--- config.mk ---
export PLATFORM = ihp-sg13g2
export DESIGN_NAME = crc_byte_serializer
export DESIGN_NICKNAME = d
export VERILOG_FILES = /design/src/rtl/crc_byte_serializer.sv
export SDC_FILE = /design/constraint.sdc
export NUM_CORES = 1
export LEC_CHECK = 0
export ABC_AREA = 1
export BUFFER_PORTS_ARGS = -buffer_cell sg13g2_buf_2
export CAP_MARGIN = 25
export CORE_UTILIZATION = 40
export CTS_BUF_LIST = sg13g2_buf_4 sg13g2_buf_8
export CTS_CLUSTER_SIZE = 4
export DETAILED_ROUTE_END_ITERATION = 7
export PLACE_DENSITY = 0.7
export SYNTH_ARGS = -nofsm -noshare
export SYNTH_HDL_FRONTEND = slang
export SYNTH_SLANG_ARGS = --single-unit
--- constraint.sdc ---
create_clock -name CLK -period 3.3 [get_ports CLK]
set_input_delay 0.165 -clock CLK [delete_from_list [all_inputs] [get_ports CLK]]
set_output_delay 0.165 -clock CLK [all_outputs]
set_load 0.01 [all_outputs]
--- src/rtl/crc_byte_serializer.sv ---
// Byte-to-serial feeder for the serial CRC engine: buffers parallel bytes in a
// small FIFO and shifts each out LSB-first with ACTIVE framing and an inter-frame gap.
module crc_byte_serializer #(
  parameter int unsigned DATA_WIDTH = 8,
  parameter int unsigned FIFO_DEPTH = 2,
  parameter int unsigned GAP_CYCLES = 10
) (
  input  logic                  CLK,
  input  logic                  RST,
  input  logic [DATA_WIDTH-1:0] P_DATA,
  input  logic                  DATA_VALID,
  output logic                  DATA_READY,
  output logic                  SER_DATA,
  output logic                  ACTIVE,
  output logic                  BUSY
);

  localparam int unsigned AW = $clog2(FIFO_DEPTH);
  localparam int unsigned CW = $clog2(DATA_WIDTH + 1);
  localparam int unsigned GW = $clog2(GAP_CYCLES + 1);
  localparam logic [CW-1:0] BIT_LAST = CW'(DATA_WIDTH - 1);
  localparam logic [GW-1:0] GAP_LAST = GW'(GAP_CYCLES - 1);

  typedef enum logic [1:0] {IDLE, SHIFT, GAP} state_t;

  state_t                state;
  logic [DATA_WIDTH-1:0] mem [FIFO_DEPTH];
  logic [DATA_WIDTH-1:0] head;
  logic [DATA_WIDTH-1:0] shreg;
  logic [AW:0]           wr_ptr, rd_ptr, wr_ptr_nxt, rd_ptr_nxt;
  logic [CW-1:0]         bit_cnt;
  logic [GW-1:0]         gap_cnt;
  logic                  ready_en;
  logic                  full, empty, empty_nxt;
  logic                  push, pop, bit_done, gap_done;

  // Extra pointer MSB separates full (MSBs differ) from empty (pointers equal).
  always_comb begin
    full       = (wr_ptr[AW] != rd_ptr[AW]) && (wr_ptr[AW-1:0] == rd_ptr[AW-1:0]);
    empty      = (wr_ptr == rd_ptr);
    DATA_READY = ready_en && !full;
    push       = DATA_VALID && DATA_READY;
    bit_done   = (bit_cnt == BIT_LAST);
    gap_done   = (gap_cnt == GAP_LAST);
    pop        = !empty && ((state == IDLE) || ((state == GAP) && gap_done));
    wr_ptr_nxt = wr_ptr + {{AW{1'b0}}, push};
    rd_ptr_nxt = rd_ptr + {{AW{1'b0}}, pop};
    empty_nxt  = (wr_ptr_nxt == rd_ptr_nxt);
    head       = mem[rd_ptr[AW-1:0]];
  end

  always_ff @(posedge CLK) begin
    if (push) mem[wr_ptr[AW-1:0]] <= P_DATA;
  end

  always_ff @(posedge CLK or negedge RST) begin
    if (!RST) begin
      wr_ptr   <= '0;
      rd_ptr   <= '0;
      ready_en <= 1'b0;
    end else begin
      wr_ptr   <= wr_ptr_nxt;
      rd_ptr   <= rd_ptr_nxt;
      ready_en <= 1'b1;
    end
  end

  always_ff @(posedge CLK or negedge RST) begin
    if (!RST) begin
      state    <= IDLE;
      shreg    <= '0;
      bit_cnt  <= '0;
      gap_cnt  <= '0;
      SER_DATA <= 1'b0;
      ACTIVE   <= 1'b0;
      BUSY     <= 1'b0;
    end else begin
      case (state)
        IDLE: begin
          if (pop) begin
            state    <= SHIFT;
            shreg    <= head;
            SER_DATA <= head[0];
            ACTIVE   <= 1'b1;
            bit_cnt  <= '0;
            BUSY     <= 1'b1;
          end else begin
            SER_DATA <= 1'b0;
            ACTIVE   <= 1'b0;
            BUSY     <= !empty_nxt;
          end
        end
        SHIFT: begin
          BUSY <= 1'b1;
          if (bit_done) begin
            state    <= GAP;
            SER_DATA <= 1'b0;
            ACTIVE   <= 1'b0;
            gap_cnt  <= '0;
          end else begin
            shreg    <= shreg >> 1;
            SER_DATA <= shreg[1];
            bit_cnt  <= bit_cnt + 1'b1;
          end
        end
        GAP: begin
          if (!gap_done) begin
            gap_cnt <= gap_cnt + 1'b1;
            BUSY    <= 1'b1;
          end else if (pop) begin
            // Back-to-back frame: start shifting without passing through IDLE.
            state    <= SHIFT;
            shreg    <= head;
            SER_DATA <= head[0];
            ACTIVE   <= 1'b1;
            bit_cnt  <= '0;
            BUSY     <= 1'b1;
          end else begin
            state <= IDLE;
            BUSY  <= !empty_nxt;
          end
        end
        default: begin
          state    <= IDLE;
          SER_DATA <= 1'b0;
          ACTIVE   <= 1'b0;
          BUSY     <= 1'b0;
        end
      endcase
    end
  end

endmodule

--- ihp-sg13g2_excerpts/config.mk ---
# Excerpt of ihp-sg13g2/config.mk
# The design's config.mk overrides what is set with ?=.
export DONT_USE_CELLS += \
sg13g2_lgcp_1 \
sg13g2_sighold \
sg13g2_slgcp_1 \
sg13g2_dfrbp_2
export MIN_ROUTING_LAYER    ?= Metal2
export MAX_ROUTING_LAYER    ?= Metal5
--- ihp-sg13g2_excerpts/tech.lef ---
# Excerpt of ihp-sg13g2/lef/sg13g2_tech.lef
LAYER Metal2
  TYPE ROUTING ;
  DIRECTION VERTICAL ;
  PITCH 0.48 ;
  WIDTH 0.20 ;
END Metal2
LAYER Metal3
  TYPE ROUTING ;
  DIRECTION HORIZONTAL ;
  PITCH 0.42 ;
  WIDTH 0.20 ;
END Metal3
LAYER Metal4
  TYPE ROUTING ;
  DIRECTION VERTICAL ;
  PITCH 0.48 ;
  WIDTH 0.20 ;
END Metal4
LAYER Metal5
  TYPE ROUTING ;
  DIRECTION HORIZONTAL ;
  PITCH 0.42 ;
  WIDTH 0.20 ;
END Metal5
# Excerpt of ihp-sg13g2/lef/sg13g2_stdcell.lef
SITE CoreSite
  CLASS CORE ;
  SIZE 0.48 BY 3.78 ;
END CoreSite
--- ihp-sg13g2_excerpts/setRC.tcl ---
# Excerpt of ihp-sg13g2/setRC.tcl
# Resistance in kohm and capacitance in pF, per um of wire. Final timing uses extracted values instead.
set_layer_rc -layer Metal2 -resistance 2.53519E-03 -capacitance 1.69121E-04
set_layer_rc -layer Metal3 -resistance 1.54329E-03 -capacitance 1.82832E-04
set_layer_rc -layer Metal4 -resistance 6.31424E-04 -capacitance 1.66454E-04
set_layer_rc -layer Metal5 -resistance 6.84051E-04 -capacitance 8.57431E-05
set_wire_rc -signal -resistance 2.07259E-03 -capacitance 1.73072E-04
set_wire_rc -clock -resistance 2.48603E-03 -capacitance 1.44812E-04
--- ihp-sg13g2_excerpts/cells.lib ---
/* Excerpt of the cell library that the flow read, with its values unchanged. It holds, for a
   selection of cell families, the type with the most total area after synthesis of the first run.
   It also covers part of the worst setup path after synthesis of the first run. Delay tables are
   given for some arcs of that path. Other cells, attributes and tables are omitted. */
/* ihp-sg13g2/lib/sg13g2_stdcell_typ_1p20V_25C.lib */
library (sg13g2_stdcell_typ_1p20V_25C) {
  delay_model : table_lookup;
  capacitive_load_unit (1,pf);
  leakage_power_unit : "1pW";
  time_unit : "1ns";
  voltage_unit : "1V";
  input_threshold_pct_fall : 50;
  input_threshold_pct_rise : 50;
  nom_temperature : 25;
  nom_voltage : 1.2;
  output_threshold_pct_fall : 50;
  output_threshold_pct_rise : 50;
  slew_lower_threshold_pct_fall : 20;
  slew_lower_threshold_pct_rise : 20;
  slew_upper_threshold_pct_fall : 80;
  slew_upper_threshold_pct_rise : 80;
  operating_conditions (sg13g2_stdcell_typ_1p20V_25C) {
    process : 1;
    temperature : 25;
    voltage : 1.2;
  }
  lu_table_template (TIMING_DELAY_7x7ds1) {
    variable_1 : input_net_transition;
    variable_2 : total_output_net_capacitance;
  }
  cell (sg13g2_a21oi_1) {
    area : 9.072;
    pin (Y) {
      direction : "output";
      function : "!((A1*A2)+B1)";
      max_capacitance : 0.3;
      timing () {
        related_pin : "A2";
        timing_sense : negative_unate;
        timing_type : combinational;
        cell_rise (TIMING_DELAY_7x7ds1) {
          index_1 ("0.0186, 0.0966, 0.174, 0.3294, 0.6408, 1.263, 2.5074");
          index_2 ("0.001, 0.0234, 0.039, 0.0648, 0.108, 0.18, 0.3");
          values ( \
            "0.0549455, 0.186451, 0.276798, 0.42621, 0.675843, 1.09195, 1.7847", \
            "0.0831245, 0.219637, 0.310125, 0.459486, 0.709508, 1.12567, 1.81979", \
            "0.100136, 0.247476, 0.338835, 0.488364, 0.738427, 1.15533, 1.84734", \
            "0.12236, 0.296557, 0.393826, 0.546295, 0.796906, 1.21322, 1.90683", \
            "0.149599, 0.375366, 0.487611, 0.654506, 0.914106, 1.33362, 2.02739", \
            "0.180584, 0.486707, 0.627909, 0.826543, 1.11728, 1.56075, 2.26428", \
            "0.221985, 0.635455, 0.826465, 1.08257, 1.43728, 1.94731, 2.70578" \
          );
        }
      }
    }
    pin (A1) {
      direction : "input";
      capacitance : 0.00301392;
      rise_capacitance : 0.00298592;
      fall_capacitance : 0.00304192;
    }
    pin (A2) {
      direction : "input";
      capacitance : 0.00304949;
      rise_capacitance : 0.00309582;
      fall_capacitance : 0.00300316;
    }
    pin (B1) {
      direction : "input";
      capacitance : 0.00287829;
      rise_capacitance : 0.0029488;
      fall_capacitance : 0.00280779;
    }
  }
  cell (sg13g2_dfrbpq_1) {
    area : 48.9888;
    cell_leakage_power : 510.516;
    pin (Q) {
      direction : "output";
      function : "IQ";
      max_capacitance : 0.3;
    }
    pin (CLK) {
      direction : "input";
      capacitance : 0.00276968;
      rise_capacitance : 0.00296935;
      fall_capacitance : 0.00253673;
    }
    pin (D) {
      direction : "input";
      capacitance : 0.00141962;
      rise_capacitance : 0.00140953;
      fall_capacitance : 0.00142972;
    }
    pin (RESET_B) {
      direction : "input";
      capacitance : 0.00508666;
      rise_capacitance : 0.00509659;
      fall_capacitance : 0.00507838;
    }
    ff (IQ,IQN) {
      clear : "RESET_B'";
      clocked_on : "CLK";
      next_state : "D";
    }
  }
  cell (sg13g2_inv_1) {
    area : 5.4432;
    cell_leakage_power : 63.0032;
    pin (Y) {
      direction : "output";
      function : "!(A)";
      max_capacitance : 0.3;
    }
    pin (A) {
      direction : "input";
      capacitance : 0.00286745;
      rise_capacitance : 0.0029192;
      fall_capacitance : 0.00281571;
    }
  }
  cell (sg13g2_nand2_1) {
    area : 7.2576;
    cell_leakage_power : 81.2456;
    pin (Y) {
      direction : "output";
      function : "!(A*B)";
      max_capacitance : 0.3;
      timing () {
        related_pin : "A";
        timing_sense : negative_unate;
        timing_type : combinational;
        cell_fall (TIMING_DELAY_7x7ds1) {
          index_1 ("0.0186, 0.0966, 0.174, 0.3294, 0.6408, 1.263, 2.5074");
          index_2 ("0.001, 0.0234, 0.039, 0.0648, 0.108, 0.18, 0.3");
          values ( \
            "0.0301493, 0.124142, 0.187883, 0.29313, 0.469409, 0.762919, 1.25192", \
            "0.0529312, 0.165599, 0.230177, 0.335584, 0.511926, 0.805905, 1.2946", \
            "0.0657727, 0.201198, 0.27019, 0.377409, 0.55381, 0.84744, 1.33675", \
            "0.083334, 0.257155, 0.338092, 0.455491, 0.636576, 0.930417, 1.41947", \
            "0.108238, 0.339725, 0.442995, 0.58445, 0.789091, 1.09727, 1.58804", \
            "0.142924, 0.458353, 0.594399, 0.778627, 1.03151, 1.38982, 1.91688", \
            "0.191579, 0.617376, 0.80621, 1.05328, 1.38733, 1.84044, 2.47157" \
          );
        }
      }
    }
    pin (A) {
      direction : "input";
      capacitance : 0.00288593;
      rise_capacitance : 0.00292764;
      fall_capacitance : 0.00284422;
    }
    pin (B) {
      direction : "input";
      capacitance : 0.00297812;
      rise_capacitance : 0.00309603;
      fall_capacitance : 0.0028602;
    }
  }
  cell (sg13g2_o21ai_1) {
    area : 9.072;
    cell_leakage_power : 126.64;
    pin (Y) {
      direction : "output";
      function : "!((A1+A2)*B1)";
      max_capacitance : 0.3;
    }
    pin (A1) {
      direction : "input";
      capacitance : 0.00337155;
      rise_capacitance : 0.00346418;
      fall_capacitance : 0.00327892;
    }
    pin (A2) {
      direction : "input";
      capacitance : 0.0033406;
      rise_capacitance : 0.00352754;
      fall_capacitance : 0.00315366;
    }
    pin (B1) {
      direction : "input";
      capacitance : 0.00320963;
      rise_capacitance : 0.00329962;
      fall_capacitance : 0.00311964;
    }
  }
  cell (sg13g2_xnor2_1) {
    area : 14.5152;
    pin (Y) {
      direction : "output";
      function : "!(A^B)";
      max_capacitance : 0.3;
      timing () {
        related_pin : "B";
        timing_sense : non_unate;
        timing_type : combinational;
        cell_rise (TIMING_DELAY_7x7ds1) {
          index_1 ("0.0186, 0.0966, 0.174, 0.3294, 0.6408, 1.263, 2.5074");
          index_2 ("0.001, 0.0234, 0.039, 0.0648, 0.108, 0.18, 0.3");
          values ( \
            "0.04714, 0.18021, 0.270233, 0.418857, 0.667403, 1.08137, 1.77114", \
            "0.0754391, 0.216223, 0.306536, 0.455278, 0.70431, 1.11826, 1.80917", \
            "0.0931871, 0.250497, 0.341779, 0.490536, 0.739384, 1.15429, 1.84316", \
            "0.117208, 0.310498, 0.410206, 0.56315, 0.812356, 1.22616, 1.91621", \
            "0.149833, 0.402467, 0.524303, 0.697577, 0.959387, 1.37655, 2.06584", \
            "0.191337, 0.52849, 0.685582, 0.903255, 1.20989, 1.66133, 2.36013", \
            "0.243792, 0.692733, 0.905899, 1.19166, 1.58563, 2.13011, 2.91259" \
          );
        }
      }
    }
    pin (A) {
      direction : "input";
      capacitance : 0.00562179;
      rise_capacitance : 0.00565498;
      fall_capacitance : 0.0055886;
    }
    pin (B) {
      direction : "input";
      capacitance : 0.00508831;
      rise_capacitance : 0.00510961;
      fall_capacitance : 0.00506701;
    }
  }
}
Word level (Yosys, flattened, before mapping)
Memory sizes are Yosys's and may differ from the RTL's.
Cells that the tools add are included.
W data, S select, Z words.

storage, ports and cells
  register bits after elaboration = 26
  latch bits = 0
  RAM bits = 16
  bits in read-only memories = 0
  output and inout port bits = 4
  memories = 1

operators by class
  add/sub/neg operators = 4
  multipliers = 0
  divide/modulo/power cells = 0
  $lt $le $gt $ge = 0
  equality and inequality tests = 14
  shift-type cells = 0
  mux-type cells = 31
  bitwise logic cells = 0
  reductions and logical operators = 17

memory list
  name  words  bits a word  read ports  clocked after Yosys merged registers in  wr ports  line  text
  mem   2      8            1           0                                        1         27    logic [DATA_WIDTH-1:0] mem [FIFO_DEPTH];

operators by type and width
  cell                   count
  $mux W8                3
  $pmux W8 S3            1
  $mux W4                5
  $mux W1                13
  $ne A2 B2 Y1 const B   6
  $pmux W4 S3            1
  $reduce_and A3 Y1      4
  $pmux W1 S3            3
  $add A4 B1 Y4 const B  2
  $pmux W4 S2            1
  $mux W2                3
  $pmux W2 S3            1
  $logic_and A1 B1 Y1    5
  $add A2 B1 Y2          2
  $eq A2 B2 Y1           2
  $eq A4 B3 Y1 const B   1
  $eq A4 B4 Y1 const B   1
  $logic_not A1 Y1       3
  $reduce_bool A3 Y1     1
  $eq A2 B1 Y1 const B   1
  $eq A2 B2 Y1 const B   1
  $logic_not A2 Y1       1
  $reduce_and A2 Y1      1
  $reduce_bool A2 Y1     1
  other kinds (3)        3

Longest topological paths before layout
Gate-level depths: netlist of the first run.

  word-level depth = 11
  depth in mapped cells = 11

Worst setup path after synthesis of the first run
No wires, ideal clock.

  path type = reg-to-reg
  from = reg wr_ptr[0]
  to = reg BUSY
  setup time = 0.124 ns
  arrival time = 0.924 ns
  data required time = 3.176 ns
  setup slack = 2.252 ns
  cell stages (with the launch flop) = 10
  path buffers = 1
  path through = dfrbpq_1 -> xnor2_1 -> nand2_2 -> nand4_1 -> buf_4 -> nand3_1 -> a21oi_1 -> nand2_1 -> nand2_1 -> nand2_1

on the way
  word-level cells in the longest chain between the ends = 11

ends and longest elaborated chain
  element                 line     text
  start, declared         30       logic [AW:0] wr_ptr, rd_ptr, wr_ptr_nxt, rd_ptr_nxt;
  start signal, assigned  62       wr_ptr <= wr_ptr_nxt;
  $eq A1 B1 Y1            39       full = (wr_ptr[AW] != rd_ptr[AW]) && (wr_ptr[AW-1:0] == rd_ptr[AW-1:0]);
  $logic_and A1 B1 Y1     39
  $logic_not A1 Y1        41       DATA_READY = ready_en && !full;
  $logic_and A1 B1 Y1     41
  $logic_and A1 B1 Y1     42       push = DATA_VALID && DATA_READY;
  $add A2 B1 Y2           46       wr_ptr_nxt = wr_ptr + {{AW{1'b0}}, push};
  $eq A2 B2 Y1            48       empty_nxt = (wr_ptr_nxt == rd_ptr_nxt);
  $logic_not A1 Y1        90, 120
  $mux W1 *               80, 110
  $mux W1                 107      if (!gap_done) begin
  $pmux W1 S3 *           78       case (state)
  end signal, assigned    90       BUSY <= !empty_nxt;
  end signal, assigned    120      BUSY <= !empty_nxt;
  end, declared           15       output logic BUSY

Mark *: on every way between the ends. The rest lies on a longest branch, timed or not.
A chain may end at the register's enable or synchronous reset.

Worst setup path after layout of the first run
  from = reg wr_ptr[0]
  to = reg shreg[7]

on the way
  word-level cells in the longest chain between the ends = 6

ends and longest elaborated chain
  element                line  text
  $eq A2 B2 Y1 *         40    empty = (wr_ptr == rd_ptr);
  $logic_not A1 Y1 *     45    pop = !empty && ((state == IDLE) || ((state == GAP) && gap_done));
  $logic_and A1 B1 Y1 *  45
  $mux W8 *              n/a
  $mux W8                n/a
  $pmux W8 S3 *          n/a
  end signal, assigned   101   shreg <= shreg >> 1;
  end, declared          29    logic [DATA_WIDTH-1:0] shreg;

Mark *: on every way between the ends. The rest lies on a longest branch, timed or not. The select of a mux whose other input is x is not followed.

Cells and area after synthesis of the first run, for the excerpt's cell types
instances and area
  cell              count  area (µm²)
  dfrbpq_1          41     2008.5
  nand2_1           46     333.8
  o21ai_1           27     244.9
  inv_1             37     201.4
  a21oi_1           15     136.1
  xnor2_1           4      58.1
  other types (17)  62     642.3
  total             232    3625.1

Cell delays on the worst setup path before layout of the first run
No wires, ideal clock.

start of the path
  path type = reg-to-reg
  clock arrival at the launching flip-flop = 0.0000 ns

arcs
  cell      arc     transitions  input transition (ns)  fanout  load capacitance (pF)  cell delay (ns)
  dfrbpq_1  CLK->Q  rise->rise   0.0000                 5       0.0194                 0.2010
  xnor2_1   B->Y    rise->rise   0.0880                 2       0.0121                 0.1418
  nand2_2   B->Y    rise->fall   0.1356                 2       0.0057                 0.0766
  nand4_1   A->Y    fall->rise   0.0424                 4       0.0150                 0.0780
  buf_4     A->X    rise->rise   0.0854                 10      0.0452                 0.1432
  nand3_1   B->Y    rise->fall   0.0629                 1       0.0030                 0.0806
  a21oi_1   A2->Y   fall->rise   0.0545                 1       0.0031                 0.0804
  nand2_1   B->Y    rise->fall   0.0557                 1       0.0028                 0.0549
  nand2_1   A->Y    fall->rise   0.0327                 1       0.0029                 0.0324
  nand2_1   A->Y    rise->fall   0.0296                 1       0.0014                 0.0352

end of the path
  arrival time = 0.9242 ns
  data required time = 3.1763 ns
  setup slack = 2.2522 ns

==> metrics.txt, run 1 <==
status completed; endpoints failing setup 0; CTS Buf Count 9; Final GP Congestion between 0.4 and 0.5; CTS tree built; Slew headroom 0.863; largest net degree at the start of global routing 9; die width 130 um; Die H 130 um; crit end category register; RSZ-0062 raised after global routing no; first-pass GRT wire length 8470 um; Internal Pwr Total between 1 and 1.5 mW; Switching Power ~0.53 mW; n_diodes 0; CTS resizes 0; WL final around 5000 um; Finished Core Util 0.473; Routed WL per cell between 15 and 20 um; YS warnings 1; clock buffer depth 2; hold_buf cts 0; VDD IR-drop max roughly 2.4 mV; Post-route DRC 0; register area share after synthesis 0.554; most used cell, CP buf_1; grt total ovfl 0; Total Power ~1.8 mW; Critical Path Max Stage Delay 0.22 ns; vias in the first global route ~1600; area grow syn2layout 11.8%; share of layout cells above drive strength 1 0.116; Comb power frac 0.311; die area roughly 0.017 mm^2; Fin Clk Skew approximately 0.0045 ns; routed vias ~1400; clock network power share 0.122; initial antenna violation count 0; CP max-delay cell dfrbpq_1; Arrival @ worst endpoint about 1.5 ns; htree depth 3; Clock Sink Count 41; CP Data Required Time 3.40 ns; HP Class input pin to register; #FFs+latches synth 41; Post-CTS Setup Bufs 0; CP cell instances xnor2_1 -> a21oi_2 -> inv_2 -> nor2_2 -> inv_1 -> nand2_2 -> buf_1 -> buf_1 -> nand4_1 -> o21ai_1; total negative slack 0 ns; Final Slew Violations 0; worst slew pin tran 0.342 ns; Vias/cell a little over 5; # rows 24; worst skew pair latency 0.23 ns; Flop pwr share 0.568; Detail Route Antenna Nets 0; Final HPWL DP just under 4000 um; area of the core 0.00858 mm^2; fin crit share 0.425; Mapped Cells ~230; max-fanout violation count 0; Reg clk slew, reported paths about 0.050 ns; mean post-synth cell area 15.6 um^2; Cell Area, Synth 0.00363 mm^2; I/O pins 15; well tap count 0; Peak Freq 713 MHz; startpoint types register; critical path class register to register; Port Buf Inserts 14; Cell Pwr Density between 400 and 500 mW/mm^2; Initial DRT Pass Iterations 4; nets 290; Overall Global Routing Usage 0.0446; crit-path max FO 8; switch share 0.288; DR iter-0 viols 54; Root Buffer buf_4; Distinct cells, synth 23; Final Critical Period 1.40 ns; max-cap viol count 0; Leak 298 nW; final hold violation count 0; Initial Util 0.423
## critical path, delay by kind of cell (launching register included)
| family | cells | cell delay, ns |
|---|---|---|
| xor+xnor | 1 | 0.16 |
| simple gates | 3 | 0.25 |
| flops | 1 | 0.22 |
| compound gates | 2 | 0.20 |
| buf+inv | 4 | 0.44 |
## power groups by stage
stage | combinational [mW] | sequential (mW) | clock [mW]
after global routing | 0.657 | 1.05 | 0.252
final | 0.568 | 1.04 | 0.222
after CTS | 0.576 | 1.04 | 0.232
after global placement | 0.562 | 1.04 | 0
after floorplan | 0.456 | 1.04 | 0
after detailed placement | 0.569 | 1.05 | 0
## per-stage QoR
step	hold WS [ns]	setup slack [ns]	instances	cell area [um^2]
after global routing	0.0929	1.75	284	4050
after global placement	0.278	1.97	268	3880
after floorplan	0.262	2.25	248	3740
final	0.114	1.90	284	4050
after detailed placement	0.281	1.94	268	3880
after CTS	0.101	1.91	284	4050
## cell usage in the layout (no fill, tap or decap)
cell / instances
tiehi: 17
nand2_1: 46
buf_1: 12
a21oi_1: 15
nor2_2: 3
mux2_1: 7
dfrbpq_1: 41
nand2_2: 3
inv_1: 44
nand3_1: 7
xor2_1: 2
a22oi_1: 1
nor3_2: 1
nand2b_1: 3
nor2_1: 21
o21ai_1: 27
buf_2: 14
inv_2: 2
xnor2_1: 4
nand4_1: 4
buf_4: 9
a21oi_2: 1
## registers in the layout, indices dropped and copies added (netlist names), 2 cells and up
signal,count
state,2
rd_ptr,2
gap_cnt,4
bit_cnt,4
mem,16
wr_ptr,2
shreg,7
## worst paths after layout
kind / depth (start not counted) / endpoint / slack [ns] / startpoint
max: 10 / shreg[7] / 1.90 / wr_ptr[0]
min: 3 / mem[0][0] / 0.11 / P_DATA[0]
max reg2reg: 10 / shreg[7] / 1.90 / wr_ptr[0]
min reg2reg: 2 / mem[1][7] / 0.29 / mem[1][7]
max in group asynchronous: 3 / shreg[2] / 2.66 / RST
min in group asynchronous: 1 / bit_cnt[3] / 0.13 / RST
## cell usage after synthesis
cell type	n	area (um^2)
a21oi_1	15	136
a21oi_2	1	14.5
a22oi_1	1	10.8
buf_1	2	14.5
buf_2	2	18.1
buf_4	1	14.5
buf_8	1	23.6
dfrbpq_1	41	2010
inv_1	37	201
inv_2	2	14.5
mux2_1	7	127
nand2_1	46	334
nand2_2	3	32.7
nand2b_1	3	27.2
nand3_1	7	63.5
nand4_1	4	43.5
nor2_1	21	152
nor2_2	3	32.7
nor3_2	1	16.3
o21ai_1	27	245
tiehi	1	7.26
xnor2_1	4	58.1
xor2_1	2	29.0
## layer usage
| layer | wire, um | GRT usage | up-vias |
|---|---|---|---|
| Metal5 | 0 | 0 | - |
| Metal4 | 58 | 0 | 0 |
| Metal3 | 2210 | 0.0749 | 14 |
| Metal2 | 2710 | 0.107 | 584 |
| Metal1 | - | - | 844 |
## logic make-up (layout without fill, tap and decap cells)
kind of cell	after synthesis	after routing	synth area share
AND/OR/NAND/NOR	88	88	0.194
buffers and inverters	45	81	0.0791
AO/OA/AOI/OAI	44	44	0.112
flip-flops	41	41	0.554
multiplexers	7	7	0.0350
XOR/XNOR	6	6	0.0240
other	1	17	0.00200
## area by class of cell
| class | count | area, um^2 |
|---|---|---|
| Clock buffer | 9 | 131 |
| Timing Repair Buffer | 26 | 214 |
| Clock inverter | 7 | 38.1 |
| Fill cell | 520 | 4530 |
| Multi-Input combinational cell | 145 | 1320 |
| Inverter | 39 | 216 |
| Sequential cell | 41 | 2010 |
| Tie cell | 17 | 123 |
Note: power is estimated with default switching activity, not from simulation.
==> inputs of run 2 (changes only) <==
Settings changed: ABC_AREA 1 to 0, PLACE_DENSITY 0.7 to 0.73.
Clock period 3.3 ns to 1.19 ns, I/O delays scaled along.
==> run 2 against run 1 <==
Area after synthesis is 1.5% lower. Worst hold slack worse by 0.089 ns. Largest cell class unchanged. Clock skew is 0.0030 ns lower. Via count is 8.7% lower. Non-clock buffer count is 8 higher. Flip-flop and latch count stayed put. Count of clock-buffer cells in the layout stayed put. Global-route usage hardly changed. Sequential share of layout area hardly changed. Clock power grew to 2.7 times the previous value. Highest routed layer unchanged. Core utilization is 0.28 points higher.
==> metrics.txt, run 2 <==
die width 130 um (-0.53%); # rows 24 (unchanged); Cell Area, Synth 0.00357 mm^2 (-1.5%); Register-to-Register Path Depth 6 (-4); Metal3 WL 2040 um (-7.8%); XOR/XNOR Fraction of Synth Area 0.0244 (+0.000354); HP Start P_DATA[6]; post-route setup slack 0.105 ns (-1.79 ns); Clock Sink Count 41 (unchanged); YS warnings 1 (unchanged); commonest cells in the netlist 41 x dfrbpq_1, 27 x mux2_1, 19 x a21oi_1; initial antenna violation count 0 (unchanged); Die H 130 um (-0.53%); worst skew pair latency 0.23 ns (about the same); DR iter-0 viols 46 (-15%); mux share of post-synthesis cell area 0.137 (+0.102); CP Data Required Time 1.30 ns (-2.10 ns); Reg clk slew, reported paths 0.04 ns (about the same); Arrival @ worst endpoint 1.19 ns (-0.31 ns); crit-path max FO 7 (-1); reg-to-reg critical path startpoint wr_ptr[0]; max reg flops 16 (unchanged); largest net degree at the start of global routing 9 (unchanged); I/O pins 15 (unchanged); n_diodes 0 (unchanged); WL final 4810 um (-3.3%); max-cap viol count 0 (unchanged); Hold Slack 0.0251 ns (-0.0887 ns); top-count cell post-synth dfrbpq_1; Root Buffer buf_4; CTS tree built; Initial Util 0.419 (-0.00401); fin crit share 0.912 (+0.487); first-pass GRT wire length 7960 um (-6.0%); htree depth 3 (unchanged); post-synthesis simple-gate area fraction 0.127 (-0.0662); largest family of logic cells by synthesized area multiplexers; Vias/cell 5.56 (+9.4%); Fin Clk Skew 0.00151 ns (-0.00299 ns); Worst Setup Slack post-DPL 0.0941 ns (-1.84 ns); Final Non-Filler Cells 237 (-17%); max-fanout violation count 0 (unchanged); register area share after synthesis 0.562 (+0.00817); critical path class register to register; RSZ-0062 raised after global routing no; DR WL Metal4 73 um (+26%); #FFs+latches synth 41 (unchanged); Cell Pwr Density 1280 mW/mm^2 (+180%); startpoint types register; HP Class input pin to register; Fill cells 504 (-3.1%); total negative slack 0 ns (unchanged); post-synth top area share 0.562 (+0.00817); Overall Global Routing Usage 0.0445 (-0.000175); Reg2Reg Setup Slack 0.11 ns (-1.79 ns); VDD IR-drop max 8.74 mV (+270%); compound-cell area share of the yosys netlist 0.110 (-0.00192); Port Buf Inserts 14 (unchanged); most common cell after layout, fill and taps aside dfrbpq_1; clock buffer depth 2 (unchanged); Final Slew Violations 0 (unchanged); Initial DRT Pass Iterations 4 (unchanged); crit end category register; Routed WL per cell 20.3 um (+16%); area grow syn2layout 13.6%; routed vias 1317 (-8.7%); die area 0.0168 mm^2 (-1.1%); well tap count 0 (unchanged); Leak 298 nW (about the same); Placed Instance Area 0.00388 mm^2 (-0.14%); post-route cell area 0.00406 mm^2 (about the same); share of layout cells above drive strength 1 0.135 (+0.0188); worst slew pin tran 0.228 ns (-0.114 ns); Synth area leaders dfrbpq_1 56%, mux2_1 14%, a21oi_1 4.8%; wl on Metal2 2700 um (-0.33%); Mapped Cells 177 (-24%); Post-synth top flop dfrbpq_1; Distinct cells, synth 30 (+30%); Final HPWL DP 3670 um (-4.5%); Final GP Congestion 0.455 (-1.3%); Hold EP mem[1][6]; status completed; Inst Count DP 221 (-18%); vias in the first global route 1384 (-11%); Post-CTS Setup Bufs 0 (unchanged); Synth area leader dfrbpq_1; final hold violation count 0 (unchanged); Post-route DRC 0 (unchanged); endpoints failing setup 0 (unchanged); most frequent cells in the layout 41 x dfrbpq_1, 27 x mux2_1, 19 x a21oi_1; mean post-synth cell area 20.2 um^2 (+29%); Detail Route Antenna Nets 0 (unchanged); Min-Delay Path Depth 2 (-1); Slew headroom 0.909 (+0.0455); nets 243 (-16%); Final Critical Period 1.08 ns (-0.317 ns); grt total ovfl 0 (unchanged); CTS Buf Count 9 (unchanged); area of the core 0.00853 mm^2 (-0.51%); reg2reg end bit_cnt[0]; Peak Freq 922 MHz (+29%)
[run 2: cell families after synthesis]
| logic type | count (synthesis) |
|---|---|
| AOI/OAI and AO/OA | 40 |
| xor gates and xnor gates | 6 |
| buffers and inverters | 12 |
| DFF | 41 |
| muxes | 27 |
| other | 1 |
| and+or+nand+nor | 50 |
[run 2: power breakdown]
group | internal (mW) | total, mW | switching [mW]
logic | 0.891 | 1.65 | 0.757
registers | 2.70 | 2.95 | 0.250
clock network | 0.295 | 0.603 | 0.308
total | 3.89 | 5.20 | 1.31
[run 2: how the worst max path moves through the flow]
stage	start	end	slack [ns]
floorplan	rd_ptr[0]	shreg[1]	0.08
global placement	gap_cnt[3]	shreg[4]	0.13
detailed placement	wr_ptr[0]	bit_cnt[0]	0.09
CTS	wr_ptr[0]	bit_cnt[0]	0.09
global route	gap_cnt[3]	bit_cnt[0]	0.005
finish	wr_ptr[0]	bit_cnt[0]	0.11
[run 2: metrics by stage]
| step | power (mW) | utilization |
|---|---|---|
| floorplan | 4.28 | - |
| global placement | 4.58 | 0.455 |
| detailed placement | 4.63 | 0.455 |
| CTS | 5.22 | 0.474 |
| global route | 5.54 | 0.475 |
| finish | 5.20 | 0.475 |
[run 2: area by class of cell]
type                    instances  area [um^2]  share of cell area
clock buffers                   9          131              0.0322
tie cells                      17          123              0.0304
repair buffers                 34          294              0.0725
clock inverters                 7         38.1             0.00939
multi-input cells             123         1430               0.352
flip-flops and latches         41         2010               0.495
inverters                       6         32.7             0.00805
[run 2: worst max-delay path, cell delays in order (launching register included)]
cell,delay [ns]
dfrbpq_1,0.23
xor2_1,0.16
nor2_2,0.07
a221oi_1,0.17
buf_4,0.16
buf_1,0.10
a21oi_1,0.07
[run 2: what timing repair did]
| item | 4_1_cts | 5_1_grt |
|---|---|---|
| setup endpoints to repair | 0 | 7 |
| gates resized for setup | 0 | 2 |
| hold buffers | 0 | 0 |
[run 2: routing by layer]
layer,GRT usage,part of all wire,vias to the layer above
Metal4,0,0.015,0
Metal3,0.0653,0.42,20
Metal2,0.119,0.56,546
Metal1,-,-,751
Metal5,0,0,-
==> inputs of run 3 (changes only) <==
Settings changed: CELL_PAD_IN_SITES_DETAIL_PLACEMENT set to 0, CELL_PAD_IN_SITES_GLOBAL_PLACEMENT set to 1, PLACE_DENSITY 0.73 to 0.82.
==> run 3 against run 2 <==
Cell count is the same. Routed wire length grew 1.0%. Largest cell class unchanged. Count of clock-buffer cells in the layout is the same. First-iteration DRC count grew 17%. Sequential share of layout area grew 0.066 points. Setup slack lost 0.014 ns. Die area is the same. Clock skew grew 0.0011 ns. Sequential power is essentially flat. Fmax shrank 1.3%. Total power shrank 0.23%.
==> metrics.txt, run 3 (synthesis gave the netlist of run 2 again) <==
status completed; Final Slew Violations 0 (unchanged); Reg clk slew, reported paths 0.04 ns (about the same); Fill cells 506 (+0.40%); Initial Util 0.419 (unchanged); vias in the first global route 1347 (-2.7%); CTS Buf Count 9 (unchanged); Cell Pwr Density 1280 mW/mm^2 (about the same); hold_buf cts 0 (unchanged); Post-route DRC 0 (unchanged); Clock Sink Count 41 (unchanged); Die H 130 um (unchanged); grt total ovfl 0 (unchanged); worst skew pair latency 0.23 ns (about the same); Metal4 GRT Util 0 (unchanged); routed vias 1322 (+0.38%); Port Buf Inserts 14 (unchanged); Slew headroom 0.913 (+0.00360); share of layout cells above drive strength 1 0.135 (unchanged); startpoint types register; max reg flops 16 (unchanged); final hold violation count 0 (unchanged); Final Critical Period 1.10 ns (+0.0143 ns); Vias/cell 5.58 (+0.38%); Inst Count DP 221 (unchanged); Initial DRT Pass Iterations 3 (-1); RSZ-0062 raised after global routing no; die width 130 um (unchanged); WL final 4860 um (+1.0%); post-route setup slack 0.0908 ns (-0.0143 ns); Post-CTS Setup Bufs 0 (unchanged); # rows 24 (unchanged); Arrival @ worst endpoint 1.21 ns (+0.02 ns); nets 243 (unchanged); VDD IR-drop max 12.1 mV (+39%); max-fanout violation count 0 (unchanged); HP Class input pin to register; Overall Global Routing Usage 0.0440 (-0.000435); total negative slack 0 ns (unchanged); busiest grt layer Metal2; CTS resizes 0 (unchanged); initial antenna violation count 0 (unchanged); CP Data Required Time 1.30 ns (about the same); Metal3 Use GR 0.0706 (+0.00524); area of the core 0.00853 mm^2 (unchanged); Worst Setup Slack post-DPL 0.0709 ns (-0.0233 ns); DR iter-0 viols 54 (+17%); htree depth 3 (unchanged); fin crit share 0.924 (+0.0120); largest net degree at the start of global routing 9 (unchanged); Detail Route Antenna Nets 0 (unchanged); die area 0.0168 mm^2 (unchanged); clock buffer depth 2 (unchanged); Register Area 0.00201 mm^2 (unchanged); Hold Slack 0.0273 ns (+0.00226 ns); first-pass GRT wire length 7890 um (-0.90%); Final GP Congestion 0.454 (about the same); Routed WL per cell 20.5 um (+1.0%); max-cap viol count 0 (unchanged); Multi-input gate area 0.00143 mm^2 (unchanged); Final Non-Filler Cells 237 (unchanged); endpoints failing setup 0 (unchanged); Root Buffer buf_4; most frequent cells in the layout 41 x dfrbpq_1, 27 x mux2_1, 19 x a21oi_1; Total Power 5.19 mW (-0.23%); most common cell after layout, fill and taps aside dfrbpq_1; Leak 297 nW (-0.31%); Peak Freq 910 MHz (-1.3%); GRT Metal2 Usage 0.110 (-0.00886); worst slew pin tran 0.219 ns (-0.00902 ns); I/O pins 15 (unchanged); crit end category register; Fin Clk Skew 0.00264 ns (+0.00113 ns); area grow syn2layout 13.4%; well tap count 0 (unchanged); n_diodes 0 (unchanged); CTS tree built; critical path class register to register; crit-path max FO 8 (+1); Final HPWL DP 3580 um (-2.4%)
## run 3: layer usage
layer,share of wire,wire [um],vias to the layer above
Metal4,0.0086,42,0
Metal3,0.47,2280,8
Metal2,0.52,2540,561
Metal5,0,0,-
Metal1,-,-,753
## run 3: area by class of cell
cell class                 instances  share of cell area
clock buffer                       9              0.0322
clock inverter                     7             0.00940
inverter                           6             0.00806
multi-input combinational        123               0.353
sequential                        41               0.496
tie                               17              0.0305
timing repair buffer              34              0.0712
## run 3: report_power, final
| part | internal [mW] | switching (mW) |
|---|---|---|
| logic | 0.877 | 0.756 |
| clock network | 0.295 | 0.314 |
| registers | 2.70 | 0.246 |
## run 3: path summary, 6_finish.rpt
kind,start,to,slack (ns),depth (start not counted)
max reg2reg,gap_cnt[0],shreg[6],0.09,5
max in group asynchronous,RST,wr_ptr[1],0.86,2
min reg2reg,gap_cnt[3],gap_cnt[3],0.30,1
max,gap_cnt[0],shreg[6],0.09,5
min,P_DATA[5],mem[0][5],0.03,2
min in group asynchronous,RST,gap_cnt[1],0.06,1
## run 3: critical path: stages (launching register included)
cell      delay [ns]
dfrbpq_1        0.22
nor2b_2         0.15
nand3_1         0.12
a221oi_1        0.14
buf_2           0.18
mux2_1          0.18
## run 3: through the flow
stage	util	instance area (um^2)
final	0.475	4050
after global routing	0.475	4050
after CTS	0.474	4050
after detailed placement	0.455	3880
after global placement	0.455	3880
after floorplan	-	3690
